### src/rtl/led_frame_ctrl_pkg.sv
// Shared definitions for the LED frame store: sequencer state encoding and
// the elaboration-time row-index width check.
package led_frame_ctrl_pkg;

    typedef enum logic [1:0] {
        IDLE    = 2'd0,
        PENDING = 2'd1,
        COPY    = 2'd2
    } state_t;

    // The row index must be able to address every physical row.
    function automatic bit row_width_ok(int unsigned w, int unsigned n);
        return (64'd1 << w) >= 64'(n);
    endfunction

endpackage

### src/rtl/led_frame_buf.sv
// Two-bank row store: one write port (bank/row/data/enable), one row read
// port from the front bank, and the full front bank as a combinational mux.
module led_frame_buf #(
    parameter int NUM_ROWS = 4,
    parameter int ROW_W    = 2,
    parameter int NUM_COLS = 8
) (
    input  logic                clk,
    input  logic                rst_n,
    input  logic                we,
    input  logic                we_bank,
    input  logic [ROW_W-1:0]    we_row,
    input  logic [NUM_COLS-1:0] we_data,
    input  logic                front_sel,
    input  logic [ROW_W-1:0]    rd_row,
    output logic [NUM_COLS-1:0] rd_data,
    output logic [NUM_COLS-1:0] rows [0:NUM_ROWS-1]
);

    // Sized to the full index range so any row value indexes legally;
    // entries at or above NUM_ROWS are never written.
    localparam int DEPTH = 1 << ROW_W;

    logic [NUM_COLS-1:0] mem [2][DEPTH];

    always_ff @(posedge clk) begin
        if (!rst_n) begin
            for (int b = 0; b < 2; b++)
                for (int r = 0; r < DEPTH; r++)
                    mem[b][r] <= '0;
        end else if (we && (int'(we_row) < NUM_ROWS)) begin
            mem[we_bank][we_row] <= we_data;
        end
    end

    assign rd_data = mem[front_sel][rd_row];

    for (genvar r = 0; r < NUM_ROWS; r++) begin : g_rows
        assign rows[r] = mem[front_sel][r];
    end

endmodule

### src/rtl/led_frame_ctrl.sv
// Double-buffered LED frame store: host writes go to the back bank, swaps
// land on a frame tick, then the new front is copied back row by row.
module led_frame_ctrl
    import led_frame_ctrl_pkg::*;
#(
    parameter int NUM_ROWS       = 4,
    parameter int NUM_ROWS_WIDTH = 2,
    parameter int NUM_COLS       = 8
) (
    input  logic                      clk,
    input  logic                      i_rst_n,
    input  logic                      i_wr_valid,
    output logic                      o_wr_ready,
    input  logic [NUM_ROWS_WIDTH-1:0] i_wr_row,
    input  logic [NUM_COLS-1:0]       i_wr_data,
    input  logic                      i_swap_req,
    output logic                      o_swap_ack,
    input  logic                      i_frame_tick,
    output logic [NUM_COLS-1:0]       o_rows [0:NUM_ROWS-1],
    output logic                      o_wr_err,
    output logic                      o_busy
);

    if (!row_width_ok(NUM_ROWS_WIDTH, NUM_ROWS)) begin : g_bad_width
        $error("NUM_ROWS_WIDTH too narrow for NUM_ROWS");
    end

    localparam logic [NUM_ROWS_WIDTH-1:0] LAST_ROW = NUM_ROWS_WIDTH'(NUM_ROWS - 1);

    state_t                    state_q, state_d;
    logic                      front_sel_q;
    logic [NUM_ROWS_WIDTH-1:0] cnt_q;
    logic                      swap_ack_q, wr_err_q;
    logic                      wr_fire, wr_oob, tick_hit, copying;
    logic [NUM_COLS-1:0]       rd_data;

    assign o_wr_ready = (state_q == IDLE) & i_rst_n;
    assign o_busy     = (state_q != IDLE);
    assign o_swap_ack = swap_ack_q;
    assign o_wr_err   = wr_err_q;
    assign wr_fire    = i_wr_valid & o_wr_ready;
    assign wr_oob     = int'(i_wr_row) >= NUM_ROWS;
    assign tick_hit   = (state_q == PENDING) & i_frame_tick;
    assign copying    = (state_q == COPY);

    always_comb begin
        state_d = state_q;
        case (state_q)
            IDLE:    if (i_swap_req)          state_d = PENDING;
            PENDING: if (i_frame_tick)        state_d = COPY;
            COPY:    if (cnt_q == LAST_ROW)   state_d = IDLE;
            default:                          state_d = IDLE;
        endcase
    end

    always_ff @(posedge clk) begin
        if (!i_rst_n) begin
            state_q     <= IDLE;
            front_sel_q <= 1'b0;
            cnt_q       <= '0;
            swap_ack_q  <= 1'b0;
            wr_err_q    <= 1'b0;
        end else begin
            state_q    <= state_d;
            swap_ack_q <= tick_hit;
            wr_err_q   <= wr_fire & wr_oob;
            if (tick_hit) begin
                front_sel_q <= ~front_sel_q;
                cnt_q       <= '0;
            end else if (copying) begin
                cnt_q <= cnt_q + 1'b1;
            end
        end
    end

    // The back bank is always ~front_sel; during COPY it is refilled from
    // the freshly swapped-in front so the host can edit incrementally.
    led_frame_buf #(
        .NUM_ROWS (NUM_ROWS),
        .ROW_W    (NUM_ROWS_WIDTH),
        .NUM_COLS (NUM_COLS)
    ) u_buf (
        .clk       (clk),
        .rst_n     (i_rst_n),
        .we        (copying | (wr_fire & ~wr_oob)),
        .we_bank   (~front_sel_q),
        .we_row    (copying ? cnt_q : i_wr_row),
        .we_data   (copying ? rd_data : i_wr_data),
        .front_sel (front_sel_q),
        .rd_row    (cnt_q),
        .rd_data   (rd_data),
        .rows      (o_rows)
    );

endmodule

### config.mk
export PLATFORM = asap7
export DESIGN_NAME = led_frame_ctrl
export DESIGN_NICKNAME = d
export VERILOG_FILES = /design/src/rtl/led_frame_ctrl_pkg.sv /design/src/rtl/led_frame_buf.sv /design/src/rtl/led_frame_ctrl.sv
export SDC_FILE = /design/constraint.sdc
export NUM_CORES = 1
export LEC_CHECK = 0
export ABC_CLOCK_PERIOD_IN_PS = 230
export BUFFER_PORTS_ARGS = -buffer_cell BUFx2_ASAP7_75t_R
export CORE_ASPECT_RATIO = 0.8
export CORE_MARGIN = 1.2
export CORE_UTILIZATION = 59
export CORNER = BC
export DETAILED_ROUTE_END_ITERATION = 10
export GPL_TIMING_DRIVEN = 0
export PLACE_DENSITY = 0.82
export SLEW_MARGIN = 20
export SYNTH_ARGS = -nofsm -noshare
export SYNTH_HDL_FRONTEND = slang
export SYNTH_SLANG_ARGS = --single-unit
### constraint.sdc
# times in ps, capacitances in fF
create_clock -name clk -period 230 [get_ports clk]
set_clock_uncertainty 20 [all_clocks]
set_input_delay 46 -clock clk [delete_from_list [all_inputs] [get_ports clk]]
set_output_delay 46 -clock clk [all_outputs]
set_load 10 [all_outputs]
==> flow_metrics.env <==
export IMPL_fin_crit_sh_pct=105
export IMPL_core_um2=90.8
export IMPL_place_area_um2=61.4
export IMPL_synth_avg_cell_area_um2=0.124
export IMPL_final_util_pct=74.7
export IMPL_die_area_um2=148
export IMPL_dr_pass1_iters=4
export IMPL_required_ps=164
export IMPL_nNetsFinal=540
export IMPL_path_clk_slew_ps=20
export IMPL_ir_worst_vdd_v=0.00749
export IMPL_routed_wirelength_um=1400
export IMPL_layout_setup_ws_ps=-11.4
export IMPL_routedWlPerCell_um=2.36
export IMPL_clk_latency_ps=49
export IMPL_grt_util_all_layers_pct=11.6
export IMPL_async_flop_share_pct=0
export IMPL_leakage_nw=48.3
export IMPL_final_max_slew_viol_count=0
export IMPL_yosysWarnings=1
export IMPL_stdcell_area_um2=67.8
export IMPL_rsz0062_at_grt="yes"
export IMPL_vias=4550
export IMPL_switching_power_uw=371
export IMPL_yosysUniqueCellTypes=32
export IMPL_clock_sinks=71
export IMPL_swShare_pct=30.8
export IMPL_p_per_area_mw_per_mm2=17800
export IMPL_clock_fmax_ghz=4.14
export IMPL_combPwrFrac_pct=24.8
export IMPL_yosys_area_top_type="DFFHQNx1"
export IMPL_grt_pass1_wl_um=2140
export IMPL_cts_root_buffer="BUFx4"
export IMPL_synth_seq_cells=71
export IMPL_worstSetupPathType="reg2out"
export IMPL_viasPerCell=7.69
export IMPL_status="finished, violations left"
export IMPL_n_antenna_cell=0
export IMPL_m4WireLength_um=227
export IMPL_grt_pass1_vias=4056
export IMPL_path_max_fanout=10
export IMPL_worstHoldStart="i_swap_req"
export IMPL_synthesis_area_um2=56.1
export IMPL_r2r_cells=8
export IMPL_seqPwrFrac_pct=41.2
export IMPL_hold_depth=3
export IMPL_syn_num_nets=469
export IMPL_synth_top_cell_area_share_pct=36.9
export IMPL_min_period_ps=241
export IMPL_overflow=0
export IMPL_place_hpwl_um=969
export IMPL_violations="negative setup slack"
export IMPL_gp_congestion=0.605
export IMPL_synth_commonest_cells="73 x INVx1, 71 x DFFHQNx1, 62 x AO32x1"
export IMPL_clock_power_share_pct=34.0
export IMPL_place_port_buffers=48
export IMPL_h_tree_depth=3
export IMPL_clockBufferDepth=2
export IMPL_max_slew_margin_rel_pct=78.4
export IMPL_intPower_uw=834
export IMPL_drive_gt1_share_pct=34.3
export IMPL_drt_initial_drc_count=186
export IMPL_ys_seq_area_share_pct=36.9
export IMPL_syn_inst=454
export IMPL_die_x_um=13.3
export IMPL_wl_m3_um=678
export IMPL_initial_core_util_pct=61.7
export IMPL_cp_arrival_ps=175
export IMPL_fp_row_count=31
export IMPL_ant_nets=0
export IMPL_fin_hold_ws_ps=0.128
export IMPL_grt_max_degree=14
export IMPL_setup_viol=32
export IMPL_drv_cap=0
export IMPL_cts_tree="done"
export IMPL_yosysMostFrequentCell="INVx1"
export IMPL_io_pins=51
export IMPL_cts_made_buffers=9
export IMPL_tightest_slew_ps=69.0
export IMPL_netlist_top_cells_area="DFFHQNx1 37%, AO32x1 13%, NOR2x1 7.6%"
export IMPL_start_kind="flip-flop"
export IMPL_ys_flop_type="DFFHQNx1"
export IMPL_finalHoldViolCount=0
export IMPL_rr_startpoint="state_q[0]"
export IMPL_cp_end_kind="primary output"
export IMPL_fp_dieH_um=11.1
export IMPL_area_delta_synth_final_pct=21.0
export IMPL_drc=0
export IMPL_wl_m2_um=459
export IMPL_min_path_type="in2reg"
[power by group through the flow]
stage,combinational (mW),clock [mW],sequential (mW)
after global placement,0.256,0,0.514
after detailed placement,0.258,0,0.515
after CTS,0.291,0.407,0.497
final,0.298,0.410,0.497
after global routing,0.307,0.422,0.497
after floorplan,0.210,0,0.514
[flip-flops by register name (all words and copies together) (netlist names), named ones only]
register and cells:
u_buf.mem 64, front_sel_q 1, cnt_q 2, state_q 2
o_swap_ack 1
[path summary, 6_finish.rpt]
path                                         end  slack, ps
worst min register to register   u_buf.mem[1][8]         24
worst max register to register  u_buf.mem[0][15]          2
worst max-delay path                  o_rows[28]        -11
worst min-delay path                  state_q[0]        0.1
[layer usage]
| metal | track usage [%] | share of wire [%] |
|---|---|---|
| M5 | 2.45 | 2.4 |
| M7 | 0 | 0 |
| M4 | 4.62 | 16 |
| M6 | 0 | 0 |
| M3 | 23.5 | 48 |
| M2 | 25.8 | 33 |
[through the flow]
stage               power, mW  worst slack [ps]  TNS [ps]  cells
floorplan               0.724              9.28         0    454
global placement        0.771             -9.12     -54.1    564
detailed placement      0.773             -9.24     -68.4    564
CTS                      1.20             -9.77      -213    586
global route             1.23             -16.7      -411    592
finish                   1.20             -11.4      -250    592
[final cells by class]
type	count	area, um^2
tie	1	0.0437
fill	437	23.0
timing repair buffer	60	6.88
clock buffer	12	1.82
tap	62	1.81
multi-input combinational	270	28.1
clock inverter	4	0.569
sequential	71	20.7
buffer	38	4.67
inverter	74	3.30
[cell families after synthesis]
logic type / count (synthesis) / share of synthesized area [%]
other cells: 1 / 0.0780
flops: 71 / 36.9
simple gates: 130 / 20.9
xor+xnor: 1 / 0.286
buf+inv: 112 / 13.1
compound gates: 139 / 28.7
[repair_timing]
item | CTS | global route
setup endpoints to repair | 42 | 40
hold buffers | 1 | 0
gates resized for setup | 103 | 7
pin swaps | 0 | 2
setup buffers | 5 | 6
hold endpoints to repair | 1 | 0
[critical path, stage by stage (launching register included)]
cell and delay, ps:
DFFHQNx1 39, BUFx6f 19, BUFx6f 19, NAND2x1 9, OA21x2 20, BUFx6f 17
[placed cells by master (no fill, tap or decap), types with 2 or more instances in the layout]
cell and n:
OA211x2 6, OR3x1 7, OR4x1 3, AND4x1 2, BUFx3 16, BUFx4f 4, OAI21x1 3, INVx1 72
AND3x1 6, AO211x2 4, INVx3 2, NAND2x2 3, AND2x2 12, BUFx12f 4, BUFx4 9, BUFx2 30
AO32x1 62, OA21x2 35, AND5x1 2, AOI21x1 2, BUFx12 2, DFFHQNx1 71, NAND2x1 43, AO21x1 11
AO22x1 13, BUFx6f 43, NOR2x1 49, AO32x2 2
(Power assumes the default switching activity.)
